File: config.mk
export PLATFORM = asap7
export DESIGN_NAME = board_step_ctrl_flat
export DESIGN_NICKNAME = d
export VERILOG_FILES = /design/src/rtl/board_step_ctrl_if.sv /design/src/rtl/board_step_ctrl.sv /design/src/flat_wrapper.sv
export SDC_FILE = /design/constraint.sdc
export NUM_CORES = 1
export LEC_CHECK = 0
export ABC_CLOCK_PERIOD_IN_PS = 790
export BUFFER_PORTS_ARGS = -buffer_cell BUFx2_ASAP7_75t_R
export CAP_MARGIN = 20
export CORE_AREA = 1 1 11.9 17.5
export CORNER = TC
export CTS_CLUSTER_DIAMETER = 40
export DETAILED_ROUTE_END_ITERATION = 12
export DIE_AREA = 0 0 12.9 18.5
export GPL_TIMING_DRIVEN = 0
export PLACE_DENSITY_LB_ADDON = 0.1
export SLEW_MARGIN = 25
export SYNTH_ARGS = -nofsm -noshare
export SYNTH_HDL_FRONTEND = slang
export SYNTH_SLANG_ARGS = --single-unit
File: constraint.sdc
# times in ps, capacitances in fF
create_clock -name clk -period 790 [get_ports clk]
set_input_delay 158 -clock clk [delete_from_list [all_inputs] [get_ports clk]]
set_output_delay 158 -clock clk [all_outputs]
set_load 5 [all_outputs]
File: src/rtl/board_step_ctrl_if.sv
// Board-control signal bundle: raw buttons and CPU halt in, CPU clock-enable,
// reset and status out. The controller uses the slave side.
interface board_step_ctrl_if;
  logic        btn_rst;
  logic        btn_step;
  logic        btn_run;
  logic        btn_view;
  logic        cpu_halt;
  logic        cpu_clk_en;
  logic        cpu_rst;
  logic        run_mode;
  logic [2:0]  view_sel;
  logic [15:0] step_count;

  modport master (
    output btn_rst, btn_step, btn_run, btn_view, cpu_halt,
    input  cpu_clk_en, cpu_rst, run_mode, view_sel, step_count
  );

  modport slave (
    input  btn_rst, btn_step, btn_run, btn_view, cpu_halt,
    output cpu_clk_en, cpu_rst, run_mode, view_sel, step_count
  );
endinterface

File: src/rtl/board_step_ctrl.sv
// Front-panel controller: debounces four buttons and single-steps, free-runs,
// halts or resets a CPU through a clock-enable pulse; also cycles a display view.
module board_step_ctrl #(
  parameter int DEBOUNCE_CYCLES = 1000000,
  parameter int RUN_DIV         = 50000000,
  parameter int NUM_VIEWS       = 7
) (
  input  logic              clk,
  input  logic              rst,
  board_step_ctrl_if.slave  bus
);

  localparam int DBW = $clog2(DEBOUNCE_CYCLES + 1);
  localparam int DVW = $clog2(RUN_DIV);
  localparam logic [DBW-1:0] DB_LAST   = DBW'(DEBOUNCE_CYCLES - 1);
  localparam logic [DVW-1:0] DIV_LAST  = DVW'(RUN_DIV - 1);
  localparam logic [2:0]     VIEW_LAST = 3'(NUM_VIEWS - 1);

  localparam int B_RST  = 0;
  localparam int B_STEP = 1;
  localparam int B_RUN  = 2;
  localparam int B_VIEW = 3;

  typedef enum logic [1:0] {
    S_IDLE  = 2'd0,
    S_STEP  = 2'd1,
    S_RUN   = 2'd2,
    S_RESET = 2'd3
  } state_t;

  logic [3:0]          w_btn_raw;
  logic [3:0]          r_sync1;
  logic [3:0]          r_sync2;
  logic [3:0]          r_db_level;
  logic [3:0]          r_evt;
  logic [3:0][DBW-1:0] r_db_cnt;

  state_t         r_state;
  state_t         w_state_nxt;
  logic [DVW-1:0] r_div;
  logic [DVW-1:0] w_div_nxt;
  logic           r_cpu_clk_en;
  logic           w_cpu_clk_en_nxt;
  logic           r_cpu_rst;
  logic           w_cpu_rst_nxt;
  logic           r_run_mode;
  logic           w_run_mode_nxt;
  logic [2:0]     r_view_sel;
  logic [2:0]     w_view_sel_nxt;
  logic [15:0]    r_step_count;
  logic [15:0]    w_step_count_nxt;
  logic           w_rst_req;

  assign w_btn_raw = {bus.btn_view, bus.btn_run, bus.btn_step, bus.btn_rst};

  // Synchronize, debounce and edge-detect every button; the event fires with the rising level.
  always_ff @(posedge clk or negedge rst) begin
    if (!rst) begin
      r_sync1    <= 4'b0000;
      r_sync2    <= 4'b0000;
      r_db_level <= 4'b0000;
      r_evt      <= 4'b0000;
      r_db_cnt   <= '0;
    end else begin
      r_sync1 <= w_btn_raw;
      r_sync2 <= r_sync1;
      for (int i = 0; i < 4; i++) begin
        if (r_sync2[i] != r_db_level[i]) begin
          if (r_db_cnt[i] == DB_LAST) begin
            r_db_level[i] <= r_sync2[i];
            r_db_cnt[i]   <= '0;
            r_evt[i]      <= r_sync2[i];
          end else begin
            r_db_cnt[i] <= r_db_cnt[i] + 1'b1;
            r_evt[i]    <= 1'b0;
          end
        end else begin
          r_db_cnt[i] <= '0;
          r_evt[i]    <= 1'b0;
        end
      end
    end
  end

  assign w_rst_req = r_db_level[B_RST] | r_evt[B_RST];

  // FSM state register.
  always_ff @(posedge clk or negedge rst) begin
    if (!rst) begin
      r_state <= S_IDLE;
    end else begin
      r_state <= w_state_nxt;
    end
  end

  // Next state: reset outranks halt, halt outranks the run toggle, the run toggle outranks step.
  always_comb begin
    w_state_nxt = S_IDLE;
    if (w_rst_req) begin
      w_state_nxt = S_RESET;
    end else begin
      case (r_state)
        S_IDLE: begin
          if (r_evt[B_RUN] && !bus.cpu_halt) begin
            w_state_nxt = S_RUN;
          end else if (r_evt[B_STEP]) begin
            w_state_nxt = S_STEP;
          end else begin
            w_state_nxt = S_IDLE;
          end
        end
        S_STEP:  w_state_nxt = S_IDLE;
        S_RUN: begin
          if (bus.cpu_halt || r_evt[B_RUN]) begin
            w_state_nxt = S_IDLE;
          end else begin
            w_state_nxt = S_RUN;
          end
        end
        S_RESET: w_state_nxt = S_IDLE;
        default: w_state_nxt = S_IDLE;
      endcase
    end
  end

  // Output decode from the upcoming state so every output lands in a register.
  always_comb begin
    w_div_nxt        = '0;
    w_cpu_clk_en_nxt = 1'b0;
    w_cpu_rst_nxt    = 1'b0;
    w_run_mode_nxt   = 1'b0;
    w_step_count_nxt = r_step_count;
    w_view_sel_nxt   = r_view_sel;

    if ((w_state_nxt == S_RUN) && (r_state == S_RUN)) begin
      if (r_div == DIV_LAST) begin
        w_div_nxt = '0;
      end else begin
        w_div_nxt = r_div + 1'b1;
      end
    end else begin
      w_div_nxt = '0;
    end

    // A run pulse only coincides with the divider's terminal value, which is never its entry value.
    w_cpu_clk_en_nxt = (w_state_nxt == S_STEP) ||
                       ((w_state_nxt == S_RUN) && (w_div_nxt == DIV_LAST));
    w_cpu_rst_nxt    = (w_state_nxt == S_RESET);
    w_run_mode_nxt   = (w_state_nxt == S_RUN);

    if (w_state_nxt == S_RESET) begin
      w_step_count_nxt = 16'h0000;
    end else if (w_cpu_clk_en_nxt) begin
      w_step_count_nxt = r_step_count + 16'h0001;
    end else begin
      w_step_count_nxt = r_step_count;
    end

    if (r_evt[B_VIEW]) begin
      if (r_view_sel == VIEW_LAST) begin
        w_view_sel_nxt = 3'd0;
      end else begin
        w_view_sel_nxt = r_view_sel + 3'd1;
      end
    end else begin
      w_view_sel_nxt = r_view_sel;
    end
  end

  // Output and divider registers; the CPU is held in reset while the board reset is low.
  always_ff @(posedge clk or negedge rst) begin
    if (!rst) begin
      r_div        <= '0;
      r_cpu_clk_en <= 1'b0;
      r_cpu_rst    <= 1'b1;
      r_run_mode   <= 1'b0;
      r_step_count <= 16'h0000;
      r_view_sel   <= 3'd0;
    end else begin
      r_div        <= w_div_nxt;
      r_cpu_clk_en <= w_cpu_clk_en_nxt;
      r_cpu_rst    <= w_cpu_rst_nxt;
      r_run_mode   <= w_run_mode_nxt;
      r_step_count <= w_step_count_nxt;
      r_view_sel   <= w_view_sel_nxt;
    end
  end

  assign bus.cpu_clk_en = r_cpu_clk_en;
  assign bus.cpu_rst    = r_cpu_rst;
  assign bus.run_mode   = r_run_mode;
  assign bus.view_sel   = r_view_sel;
  assign bus.step_count = r_step_count;

endmodule

File: src/flat_wrapper.sv
// flat-port wrapper written by rule: the top's interface ports become plain ports
module board_step_ctrl_flat 
#(
  parameter int DEBOUNCE_CYCLES = 1000000,
  parameter int RUN_DIV         = 50000000,
  parameter int NUM_VIEWS       = 7
)
  (clk, rst, bus_btn_rst, bus_btn_step, bus_btn_run, bus_btn_view, bus_cpu_halt, bus_cpu_clk_en, bus_cpu_rst, bus_run_mode, bus_view_sel, bus_step_count);
  board_step_ctrl_if bus_i ();
  input  logic clk;
  input  logic rst;
  input wire logic [$bits(bus_i.btn_rst)-1:0] bus_btn_rst;
  input wire logic [$bits(bus_i.btn_step)-1:0] bus_btn_step;
  input wire logic [$bits(bus_i.btn_run)-1:0] bus_btn_run;
  input wire logic [$bits(bus_i.btn_view)-1:0] bus_btn_view;
  input wire logic [$bits(bus_i.cpu_halt)-1:0] bus_cpu_halt;
  output wire logic [$bits(bus_i.cpu_clk_en)-1:0] bus_cpu_clk_en;
  output wire logic [$bits(bus_i.cpu_rst)-1:0] bus_cpu_rst;
  output wire logic [$bits(bus_i.run_mode)-1:0] bus_run_mode;
  output wire logic [$bits(bus_i.view_sel)-1:0] bus_view_sel;
  output wire logic [$bits(bus_i.step_count)-1:0] bus_step_count;
  assign bus_i.btn_rst = bus_btn_rst;
  assign bus_i.btn_step = bus_btn_step;
  assign bus_i.btn_run = bus_btn_run;
  assign bus_i.btn_view = bus_btn_view;
  assign bus_i.cpu_halt = bus_cpu_halt;
  assign bus_cpu_clk_en = bus_i.cpu_clk_en;
  assign bus_cpu_rst = bus_i.cpu_rst;
  assign bus_run_mode = bus_i.run_mode;
  assign bus_view_sel = bus_i.view_sel;
  assign bus_step_count = bus_i.step_count;
  board_step_ctrl #(.DEBOUNCE_CYCLES(DEBOUNCE_CYCLES), .RUN_DIV(RUN_DIV), .NUM_VIEWS(NUM_VIEWS)) u_core (.clk(clk), .rst(rst), .bus(bus_i));
endmodule
File: asap7_excerpts/config.mk
# Excerpt of asap7/config.mk
# The design's config.mk overrides what is set with ?=.
export DONT_USE_CELLS          = *x1p*_ASAP7* *xp*_ASAP7*
export DONT_USE_CELLS          += SDF* ICG*
export IO_PLACER_H             ?= M4
export IO_PLACER_V             ?= M5
export MIN_ROUTING_LAYER       ?= M2
export MIN_CLK_ROUTING_LAYER   ?= M4
export MAX_ROUTING_LAYER       ?= M7
File: asap7_excerpts/tech.lef
# Excerpt of asap7/lef/asap7_tech_1x_201209.lef
LAYER M2
  TYPE ROUTING ;
  DIRECTION HORIZONTAL ;
  WIDTH 0.018 ;
  PITCH 0.045 0.036 ;
END M2
LAYER M3
  TYPE ROUTING ;
  DIRECTION VERTICAL ;
  PITCH 0.036 ;
  WIDTH 0.018 ;
END M3
LAYER M4
  TYPE ROUTING ;
  DIRECTION HORIZONTAL ;
  PITCH 0.048 ;
  WIDTH 0.024 ;
END M4
LAYER M5
  TYPE ROUTING ;
  DIRECTION VERTICAL ;
  PITCH 0.048 ;
  WIDTH 0.024 ;
END M5
LAYER M6
  TYPE ROUTING ;
  DIRECTION HORIZONTAL ;
  PITCH 0.064 ;
  WIDTH 0.032 ;
END M6
LAYER M7
  TYPE ROUTING ;
  DIRECTION VERTICAL ;
  PITCH 0.064 ;
  WIDTH 0.032 ;
  TYPE ROUTING ;
  DIRECTION VERTICAL ;
END M7
# Excerpt of asap7/lef/asap7sc7p5t_28_R_1x_220121a.lef
SITE asap7sc7p5t
  CLASS CORE ;
  SIZE 0.054 BY 0.270 ;
END asap7sc7p5t
File: asap7_excerpts/setRC.tcl
# Excerpt of asap7/setRC.tcl
# Resistance in kohm and capacitance in fF, per um of wire. Final timing uses extracted values instead.
set_layer_rc -layer M2 -resistance 4.62311E-02 -capacitance 1.84542E-01
set_layer_rc -layer M3 -resistance 3.63251E-02 -capacitance 1.53955E-01
set_layer_rc -layer M4 -resistance 2.03083E-02 -capacitance 1.89434E-01
set_layer_rc -layer M5 -resistance 1.93005E-02 -capacitance 1.71593E-01
set_layer_rc -layer M6 -resistance 1.18619E-02 -capacitance 1.76146E-01
set_layer_rc -layer M7 -resistance 1.25311E-02 -capacitance 1.47030E-01
set_wire_rc -signal -resistance 3.23151E-02 -capacitance 1.73323E-01
set_wire_rc -clock -resistance 5.13971E-02 -capacitance 1.44549E-01
File: asap7_excerpts/cells.lib
/* Parts of the Liberty data used for synthesis and timing (excerpt, values as in the source).
   Cells: for some kinds of gate, the type with the most total area after synthesis of the first
   run. Some cells of the worst setup path after synthesis of the first run are included. Delay
   tables are given for some arcs of that path. Further tables are examples, with their first few
   index points only. Units and nominal conditions, the same in each file, are given once. Other
   cells, attributes and tables are omitted. */
/* asap7/lib/NLDM/asap7sc7p5t_SEQ_RVT_TT_nldm_220123.lib */
library (asap7sc7p5t_SEQ_RVT_TT_nldm_220123) {
  delay_model : table_lookup;
  capacitive_load_unit (1,ff);
  leakage_power_unit : "1pW";
  time_unit : "1ps";
  voltage_unit : "1V";
  input_threshold_pct_fall : 50;
  input_threshold_pct_rise : 50;
  nom_temperature : 25;
  nom_voltage : 0.7;
  output_threshold_pct_fall : 50;
  output_threshold_pct_rise : 50;
  slew_lower_threshold_pct_fall : 10;
  slew_lower_threshold_pct_rise : 10;
  slew_upper_threshold_pct_fall : 90;
  slew_upper_threshold_pct_rise : 90;
  operating_conditions (PVT_0P7V_25C) {
    process : 1;
    temperature : 25;
    voltage : 0.7;
  }
  lu_table_template (delay_template_7x7) {
    variable_1 : input_net_transition;
    variable_2 : total_output_net_capacitance;
  }
  power_lut_template (passive_power_template_7x1) {
    variable_1 : input_transition_time;
  }
  cell (DFFASRHQNx1_ASAP7_75t_R) {
    area : 0.37908;
    leakage_power () {
      value : 288.555;
    }
    pin (QN) {
      direction : output;
      function : "IQN";
      timing () {
        related_pin : "CLK";
        timing_sense : non_unate;
        timing_type : rising_edge;
        cell_fall (delay_template_7x7) {
          index_1 ("5, 10, 20, 40, 80, 160, 320");
          index_2 ("0.72, 1.44, 2.88, 5.76, 11.52, 23.04, 46.08");
          values ( \
            "52.3163, 58.133, 67.2161, 80.6453, 102.26, 141.037, 216.121", \
            "54.0278, 59.8579, 68.9454, 82.3745, 103.994, 142.767, 217.848", \
            "57.3852, 63.2169, 72.3062, 85.7377, 107.359, 146.133, 221.215", \
            "63.0432, 68.8819, 77.9739, 91.4094, 113.046, 151.79, 226.828", \
            "71.2421, 77.1001, 86.1947, 99.6339, 121.274, 160.028, 235.072", \
            "82.509, 88.3227, 97.4044, 110.844, 132.466, 171.227, 246.26", \
            "97.6352, 103.419, 112.47, 125.896, 147.549, 186.348, 261.403" \
          );
        }
      }
    }
    pin (CLK) {
      direction : input;
      capacitance : 0.462899;
      rise_capacitance : 0.462899;
      fall_capacitance : 0.461096;
      internal_power () {
        when : "(!D * !RESETN * !SETN * !QN)";
        rise_power (passive_power_template_7x1) {
          index_1 ("5, 10");
          values ( \
            "0.267014, 0.264108" \
          );
        }
      }
    }
    pin (D) {
      direction : input;
      capacitance : 0.561679;
      rise_capacitance : 0.561679;
      fall_capacitance : 0.558755;
    }
    pin (RESETN) {
      direction : input;
      capacitance : 0.73979;
      rise_capacitance : 0.73979;
      fall_capacitance : 0.737324;
    }
    pin (SETN) {
      direction : input;
      capacitance : 1.07945;
      rise_capacitance : 1.07724;
      fall_capacitance : 1.07945;
    }
    ff (IQN,IQNN) {
      clear : "!SETN";
      clocked_on : "CLK";
      next_state : "!D";
      preset : "!RESETN";
    }
  }
}
/* asap7/lib/NLDM/asap7sc7p5t_SIMPLE_RVT_TT_nldm_211120.lib.gz */
library (asap7sc7p5t_SIMPLE_RVT_TT_nldm_211120) {
  lu_table_template (delay_template_7x7_x1) {
    variable_1 : input_net_transition;
    variable_2 : total_output_net_capacitance;
  }
  power_lut_template (power_template_7x7_x1) {
    variable_1 : input_transition_time;
    variable_2 : total_output_net_capacitance;
  }
  cell (AND3x1_ASAP7_75t_R) {
    area : 0.08748;
    leakage_power () {
      value : 100.76;
    }
    pin (Y) {
      direction : output;
      function : "(A * B * C)";
      internal_power () {
        related_pin : "C";
        rise_power (power_template_7x7_x1) {
          index_1 ("5, 10");
          index_2 ("0.72, 1.44, 2.88");
          values ( \
            "0.0961498, 0.100344, 0.104852", \
            "0.092988, 0.09699, 0.101525" \
          );
        }
      }
    }
    pin (A) {
      direction : input;
      capacitance : 0.589755;
      rise_capacitance : 0.589102;
      fall_capacitance : 0.589755;
    }
    pin (B) {
      direction : input;
      capacitance : 0.553015;
      rise_capacitance : 0.553015;
      fall_capacitance : 0.541101;
    }
    pin (C) {
      direction : input;
      capacitance : 0.55229;
      rise_capacitance : 0.55229;
      fall_capacitance : 0.539277;
    }
  }
  cell (NAND2x1_ASAP7_75t_R) {
    area : 0.08748;
    leakage_power () {
      value : 91.2355;
    }
    pin (Y) {
      direction : output;
      function : "(!A) + (!B)";
    }
    pin (A) {
      direction : input;
      capacitance : 0.990183;
      rise_capacitance : 0.990183;
      fall_capacitance : 0.953971;
    }
    pin (B) {
      direction : input;
      capacitance : 0.990331;
      rise_capacitance : 0.988843;
      fall_capacitance : 0.990331;
    }
  }
  cell (OR4x2_ASAP7_75t_R) {
    area : 0.11664;
    pin (Y) {
      direction : output;
      function : "(A) + (B) + (C) + (D)";
      timing () {
        related_pin : "C";
        timing_sense : positive_unate;
        timing_type : combinational;
        cell_fall (delay_template_7x7_x1) {
          index_1 ("5, 10, 20, 40, 80, 160, 320");
          index_2 ("1.44, 2.88, 5.76, 11.52, 23.04, 46.08, 92.16");
          values ( \
            "44.7413, 49.4494, 56.8779, 68.85, 89.5231, 127.888, 203.012", \
            "45.8461, 50.5605, 57.9563, 69.9492, 90.625, 128.997, 204.112", \
            "47.8469, 52.5477, 59.9689, 71.9651, 92.6426, 131.021, 206.156", \
            "51.6938, 56.399, 63.8025, 75.8111, 96.4744, 134.856, 209.976", \
            "58.6357, 63.4985, 71.0596, 83.1604, 103.912, 142.257, 217.397", \
            "69.1344, 74.1468, 81.9923, 94.4031, 115.527, 154.261, 229.471", \
            "85.9648, 91.3487, 99.5833, 112.574, 134.022, 172.977, 248.515" \
          );
        }
      }
    }
    pin (A) {
      direction : input;
      capacitance : 0.594252;
      rise_capacitance : 0.594252;
      fall_capacitance : 0.593237;
    }
    pin (B) {
      direction : input;
      capacitance : 0.551577;
      rise_capacitance : 0.539858;
      fall_capacitance : 0.551577;
    }
    pin (C) {
      direction : input;
      capacitance : 0.548324;
      rise_capacitance : 0.536945;
      fall_capacitance : 0.548324;
    }
    pin (D) {
      direction : input;
      capacitance : 0.565738;
      rise_capacitance : 0.553435;
      fall_capacitance : 0.565738;
    }
  }
}
The excerpt's cells in the synthesized netlist of the first run
cells by type
  cell              number  area (um^2)
  DFFASRHQNx1       146     55.346
  AND3x1            85      7.436
  NAND2x1           57      4.986
  OR4x2             1       0.117
  other types (29)  383     36.887
  total             672     104.772

Worst setup path after synthesis of the first run, arc by arc
OpenSTA, ideal clock, no wires.

start of the path
  path type = flip-flop to flip-flop
  clock arrival at the launching flip-flop = 0.0 ps

arc by arc
  cell         arc      edge in and out  input slew (ps)  fanout  output load (fF)  arc delay (ps)  arrival at the output (ps)
  DFFASRHQNx1  CLK->QN  rise->fall       0.0              7       4.71              74.0            74.0
  OR5x1        D->Y     fall->fall       49.8             7       4.26              70.3            144.3
  OR4x1        B->Y     fall->fall       40.6             2       1.72              47.6            191.9
  BUFx6f       A->Y     fall->fall       21.6             10      7.11              24.9            216.8
  OR3x1        B->Y     fall->fall       13.0             3       2.64              37.8            254.6
  XNOR2x1      B->Y     fall->fall       25.2             2       1.48              26.8            281.4
  OR5x1        D->Y     fall->fall       19.3             1       0.55              46.6            328.0
  OR4x2        C->Y     fall->fall       15.6             9       5.59              58.6            386.7
  BUFx6f       A->Y     fall->fall       32.0             10      6.09              27.4            414.0
  AO32x1       B2->Y    fall->fall       12.3             1       0.57              30.1            444.2
  AO21x2       B->Y     fall->fall       11.3             1       0.56              24.8            469.0

at the end point
  arrival = 469.0 ps
  required time = 781.6 ps
  setup slack = 312.6 ps

==> flow_metrics.tcl, run 1 <==
set metrics [dict create \
    start_util_pct 59.59 \
    skew_ps 5.664 \
    fin_crit_sh_pct 66.14 \
    fp-row-count 60 \
    path_clk_slew_ps 15 \
    utilization_pct 69.85 \
    synth_top_area_share_pct 52.82 \
    critPathCaptureType "register" \
    die_x_um 12.90 \
    grt-ovfl-total 0 \
    syn_area_um2 104.8 \
    placed_cell_area_um2 117.6 \
    min-delay-start "u_core.r_sync1[3]" \
    grt_pass1_vias 6540 \
    cts_max_level 4 \
    first_pass_iters 4 \
    drv_cap 0 \
    cts_resized 0 \
    cts_tree "done" \
    dp_cells 967 \
    drc 0 \
    cp_max_fo 10 \
    clockBufferDepth 2 \
    final_cell_mix "DFFASRHQNx1 (146), TIEHIx1 (146), AND3x1 (85)" \
    post-dp-hpwl_um 1296 \
    io_buffers 28 \
    die_y_um 18.50 \
    num_vias 6943 \
    syn2layout_area_growth_pct 17.23 \
    clock_sinks 146 \
    core_um2 175.8 \
    dominantRegCellSynth "DFFASRHQNx1" \
    routedWlPerCell_um 1.784 \
    start_kind "register" \
    synthTopCellsByArea "DFFASRHQNx1 (53%), AND3x1 (7.1%), NAND2x1 (4.8%), OR3x1 (3.7%), XOR2x2 (3.7%)" \
    fmax_ghz 1.914 \
    slew_viol_final 0 \
    finalHoldViolCount 0 \
    cts-root-buf "BUFx4" \
    setup_violations 0 \
    insertion_delay_ps 85 \
    grt_max_degree 55 \
    n_fill_cell 905 \
    synth_warnings 1 \
    max-slew-margin-rel_pct 65.82 \
    grt.m3_usage_pct 21.13 \
    ys_seq_area_share_pct 52.82 \
    drt_wl_total_um 1782 \
    syn_area_per_cell_um2 0.1559 \
    ant_nets 0 \
    busiest_layer "M3" \
    period_minus_slack_ps 522.5 \
    ctsHoldBuffers 0 \
    async_flop_share_pct 100.0 \
    num_io_pins 29 \
    p_leak_nw 86.16 \
    final_design_area_no_fill_um2 122.8 \
    grtUsageTotal_pct 9.335 \
    worst_pin_slew_ps 109.4 \
    rsz0062_at_grt "no" \
    crit_path_start "u_core.r_div[1]" \
    ys_ff_latch 146 \
    synth_top_cell_by_area "DFFASRHQNx1" \
    path_class "reg2reg" \
    use_m2_pct 19.19 \
    crit_required_ps 853 \
    syn_inst 672 \
    status "complete, no violations" \
    min_path_type "reg2reg" \
    ir_worst_vdd_mv 2.388 \
    initialDrtViolationCount 148 \
    tns_ps 0 \
    final_net_count 873 \
    rr_startpoint "u_core.r_div[1]" \
    drive_above_1_share_pct 21.27 \
    power_density_nw_per_um2 2915 \
    n_antenna_cell 0 \
    grt_pass1_wl_um 2985 \
    via_per_inst 6.950 \
    final-instance-count-excl-fill 999 \
    dieArea_um2 238.7 \
    cts_inserted_buffers 17 \
    cp.arrival_ps 585 \
    r2r_slack_ps 267 \
    synth_cell_type_count 33 \
    m4_usage_pct 2.393 \
    cts_setup_buffers 0 \
    place_congestion 0.5499 \
]
==> per-layer routing <==
layer / routed length [um] / part of all wire, %
M2: 593 / 33
M3: 1020 / 57
M4: 127 / 7.1
M5: 40 / 2.2
M6: 0 / 0
M7: 0 / 0
==> metrics by stage <==
step,total power [W],hold WS [ps],setup WS [ps]
after CTS,0.0003603,44.37,268.1
after floorplan,0.0001454,46.63,312.6
final,0.0003580,43.54,267.5
after detailed placement,0.0001526,47.70,256.5
after global placement,0.0001509,47.29,259.0
after global routing,0.0003677,44.77,253.2
==> power by group <==
| part | switching, W | total, W | internal [W] |
|---|---|---|---|
| clock | 0.0000878 | 0.000208 | 0.000121 |
| combinational | 0.0000126 | 0.0000181 | 0.00000539 |
| sequential | 0.00000237 | 0.000132 | 0.000129 |
| total | 0.000103 | 0.000358 | 0.000255 |
==> final timing paths <==
kind,endpoint,cells after the start
setup / recovery,u_core.bus.step_count[12],10
hold / removal,u_core.r_sync2[3],1
setup reg to reg,u_core.bus.step_count[12],10
hold reg to reg,u_core.r_sync2[3],1
max in group asynchronous,u_core.bus.cpu_rst,2
min in group asynchronous,u_core.r_div[21],1
==> kinds of logic (layout without fill, tap and decap cells) <==
| family | count (synthesis) | after routing | share of synthesized area, % |
|---|---|---|---|
| flops | 146 | 146 | 52.82 |
| simple gates | 339 | 339 | 30.00 |
| buf+inv | 74 | 136 | 3.646 |
| other cells | 1 | 146 | 0.04175 |
| xor+xnor | 34 | 34 | 5.232 |
| compound gates | 78 | 78 | 8.252 |
==> Yosys cell counts, types with 3 or more instances <==
| master | number |
|---|---|
| AND4x1 | 6 |
| INVx1 | 62 |
| OR2x2 | 23 |
| BUFx2 | 8 |
| NAND2x1 | 57 |
| BUFx6f | 3 |
| OAI21x1 | 22 |
| OR5x1 | 20 |
| DFFASRHQNx1 | 146 |
| AND5x1 | 8 |
| AO21x1 | 15 |
| XOR2x2 | 24 |
| XNOR2x2 | 8 |
| OR3x1 | 44 |
| NOR3x1 | 5 |
| AO21x2 | 6 |
| AO32x1 | 13 |
| OA211x2 | 5 |
| OA21x2 | 10 |
| AND2x2 | 31 |
| NOR2x1 | 29 |
| AND3x1 | 85 |
| OR4x1 | 28 |
==> critical path, cell delays in order, from the launching register on <==
cell	delay, ps
DFFASRHQNx1	83
OR5x1	77
OR4x1	50
BUFx6f	26
OR3x1	40
OA21x2	32
OR5x1	46
OR4x2	62
AOI21x1	22
BUFx3	32
AO22x2	27
==> state kept, by name (all words and copies together) (netlist names), 2 cells and up <==
name and count:
u_core.bus.step_count 16, u_core.bus.view_sel 3, u_core.r_db_cnt 80, u_core.r_db_level 4, u_core.r_div 26, u_core.r_evt 4
u_core.r_state 2, u_core.r_sync1 4, u_core.r_sync2 4
==> area by class of cell <==
class | instances | area, um^2 | share of cell area, %
Inverter | 62 | 2.712 | 2.208
Sequential cell | 146 | 55.35 | 45.06
Tie cell | 146 | 6.386 | 5.199
Timing Repair Buffer | 30 | 2.960 | 2.410
Buffer | 12 | 1.108 | 0.9022
Multi-Input combinational cell | 451 | 45.56 | 37.10
Clock inverter | 9 | 0.8165 | 0.6648
Clock buffer | 23 | 4.432 | 3.609
Tap cell | 120 | 3.499 | 2.849
(Power assumes the default switching activity.)
==> inputs of run 2 (changes only) <==
- ABC_AREA: unset -> 1
- ABC_CLOCK_PERIOD_IN_PS: 790 -> 517
- CORE_AREA: 1 1 11.9 17.5 -> 1 1 12.8 18.8
- DIE_AREA: 0 0 12.9 18.5 -> 0 0 13.8 19.8
- clock period: 790 -> 517 ps (I/O delays scaled with it)
==> flow_metrics.tcl, run 2 <==
set metrics [dict create \
    status "complete, no violations" \
    dp_cells 1193 \
    first_pass_iters 4 \
    cp.arrival_ps 537 \
    grtUsageTotal_pct 9.190 \
    clockBufferDepth 2 \
    routedWlPerCell_um 1.616 \
    max-slew-margin-rel_pct 63.92 \
    largest_reg_flops 80 \
    place_congestion 0.5634 \
    drv_cap 0 \
    cts_resized 0 \
    io_buffers 28 \
    crit_path_start "u_core.r_div[0]" \
    die_x_um 13.80 \
    period_minus_slack_ps 472.6 \
    ys_ff_latch 146 \
    power_w 0.0005288 \
    final_cell_mix "DFFASRHQNx1 (146), TIEHIx1 (146), INVx1 (145)" \
    hold_slack_ps 15.97 \
    slew_viol_final 0 \
    final-instance-count-excl-fill 1225 \
    fp-row-count 65 \
    n_antenna_cell 0 \
    synth_top_cell_by_area "DFFASRHQNx1" \
    crit_path_end "u_core.bus.step_count[11]" \
    setup_violations 0 \
    syn2layout_area_growth_pct 14.95 \
    critPathCaptureType "register" \
    grt_pass1_wl_um 3279 \
    num_vias 7672 \
    clock_sinks 146 \
    synthTopCellsByArea "DFFASRHQNx1 (45%), NAND2x1 (8.6%), NOR2x1 (8.3%), AND3x1 (5.4%), INVx1 (5.2%)" \
    path_class "reg2reg" \
    rsz0062_at_grt "no" \
    yosysMostFrequentCell "DFFASRHQNx1" \
    cts_tree "done" \
    cp_max_fo 10 \
    async_flop_share_pct 100.0 \
    syn_area_um2 121.8 \
    ant_nets 0 \
    grt_pass1_vias 7186 \
    drive_above_1_share_pct 17.17 \
    drt_wl_total_um 1979 \
    synth_common_cells "DFFASRHQNx1 (146), INVx1 (145), NAND2x1 (120), NOR2x1 (115), AND3x1 (75)" \
    rr_startpoint "u_core.r_div[0]" \
    cts_max_level 4 \
    p_leak_nw 97.43 \
    synth_top_area_share_pct 45.45 \
    drc 0 \
    cts-root-buf "BUFx4" \
    r2r_cells 13 \
    r2r_slack_ps 44 \
    top_register "u_core.r_db_cnt" \
    insertion_delay_ps 84 \
    dominantRegCellSynth "DFFASRHQNx1" \
    cts_setup_buffers 0 \
    start_kind "register" \
    via_per_inst 6.263 \
    power_density_nw_per_um2 3778 \
    crit_required_ps 581 \
    ys_seq_area_share_pct 45.45 \
    grt-ovfl-total 0 \
    skew_ps 5.376 \
    synth_warnings 1 \
    tns_ps 0 \
    min_path_type "in2async" \
    seq_area_um2 55.35 \
    fin_crit_sh_pct 91.42 \
    core_um2 206.6 \
    initialDrtViolationCount 136 \
    final_net_count 1089 \
    fin_ws_ps 44.37 \
    syn_area_per_cell_um2 0.1371 \
    ir_worst_vdd_mv 2.080 \
    path_clk_slew_ps 16 \
    grt_max_degree 65 \
    start_util_pct 58.94 \
    cts_inserted_buffers 17 \
    fmax_ghz 2.116 \
    syn_inst 888 \
    n_fill_cell 1129 \
    multiInputGateArea_um2 58.29 \
    dieArea_um2 273.2 \
    rr_endpoint "u_core.bus.step_count[11]" \
    ctsHoldBuffers 0 \
    die_y_um 19.80 \
    synth_cell_type_count 33 \
    post-dp-hpwl_um 1529 \
    post-place-ws_ps 15.73 \
    num_io_pins 29 \
    finalHoldViolCount 0 \
    worst_pin_slew_ps 115.4 \
]
[run 2: where the power goes]
group	switching, W	total, W	leakage [nW]	internal, W
Clock	0.000143	0.000307	7.08	0.000164
Sequential	0.00000242	0.000193	21.0	0.000191
Combinational	0.0000212	0.0000284	69.4	0.00000708
Total	0.000167	0.000529	97.4	0.000362
[run 2: area by class of cell]
type                       count  area share (%)
buffer                        12          0.8020
clock inverter                13           1.042
multi-input combinational    574           41.64
tie                          146           4.562
clock buffer                  19           2.677
inverter                     155           4.979
tap                          130           2.708
timing repair buffer          30           2.052
sequential                   146           39.54
[run 2: logic make-up (layout without fill, tap and decap cells)]
kind of cell | Yosys count | after routing | synth area share, %
xor+xnor | 21 | 21 | 2.766
compound gates | 115 | 115 | 9.962
flops | 146 | 146 | 45.45
other cells | 1 | 146 | 0.03592
simple gates | 438 | 438 | 35.14
buf+inv | 167 | 229 | 6.645
[run 2: worst min-delay path by stage]
stage	slack, ps	cells after the start	end	start
2_1_floorplan	47	1	u_core.r_sync2[0]	u_core.r_sync1[0]
3_3_place_gp	47	1	u_core.r_sync2[1]	u_core.r_sync1[1]
3_5_place_dp	47	1	u_core.r_sync2[2]	u_core.r_sync1[2]
4_1_cts	14	1	u_core.r_db_cnt[71]	rst
5_1_grt	13	1	u_core.r_sync1[0]	bus_btn_rst
6_report	16	1	u_core.r_db_cnt[71]	rst
[run 2: metal layers]
layer	GRT usage, %	wire, um	vias up
M1	-	-	3036
M7	0	0	-
M6	0	0	0
M4	1.829	108	35
M2	18.64	687	4342
M3	21.51	1145	259
M5	2.435	37	0
[run 2: per-stage QoR]
stage / cell area (um^2) / util (%)
after global routing: 140.0 / 67.76
after global placement: 133.9 / 64.83
after CTS: 140.0 / 67.76
after detailed placement: 134.8 / 65.24
after floorplan: 128.1 / -
final: 140.0 / 67.76
[run 2: worst max-delay path, stage by stage, from the launching register on]
cell and delay [ps]:
DFFASRHQNx1 82, NOR2x2 35, NAND2x2 32, NOR2x2 27
NAND2x1 35, INVx1 31, NAND3x1 28, AOI22x1 25
NAND3x1 19, NOR2x1 18, AOI21x1 50, BUFx12f 40
NAND2x2 13, NAND2x2 10
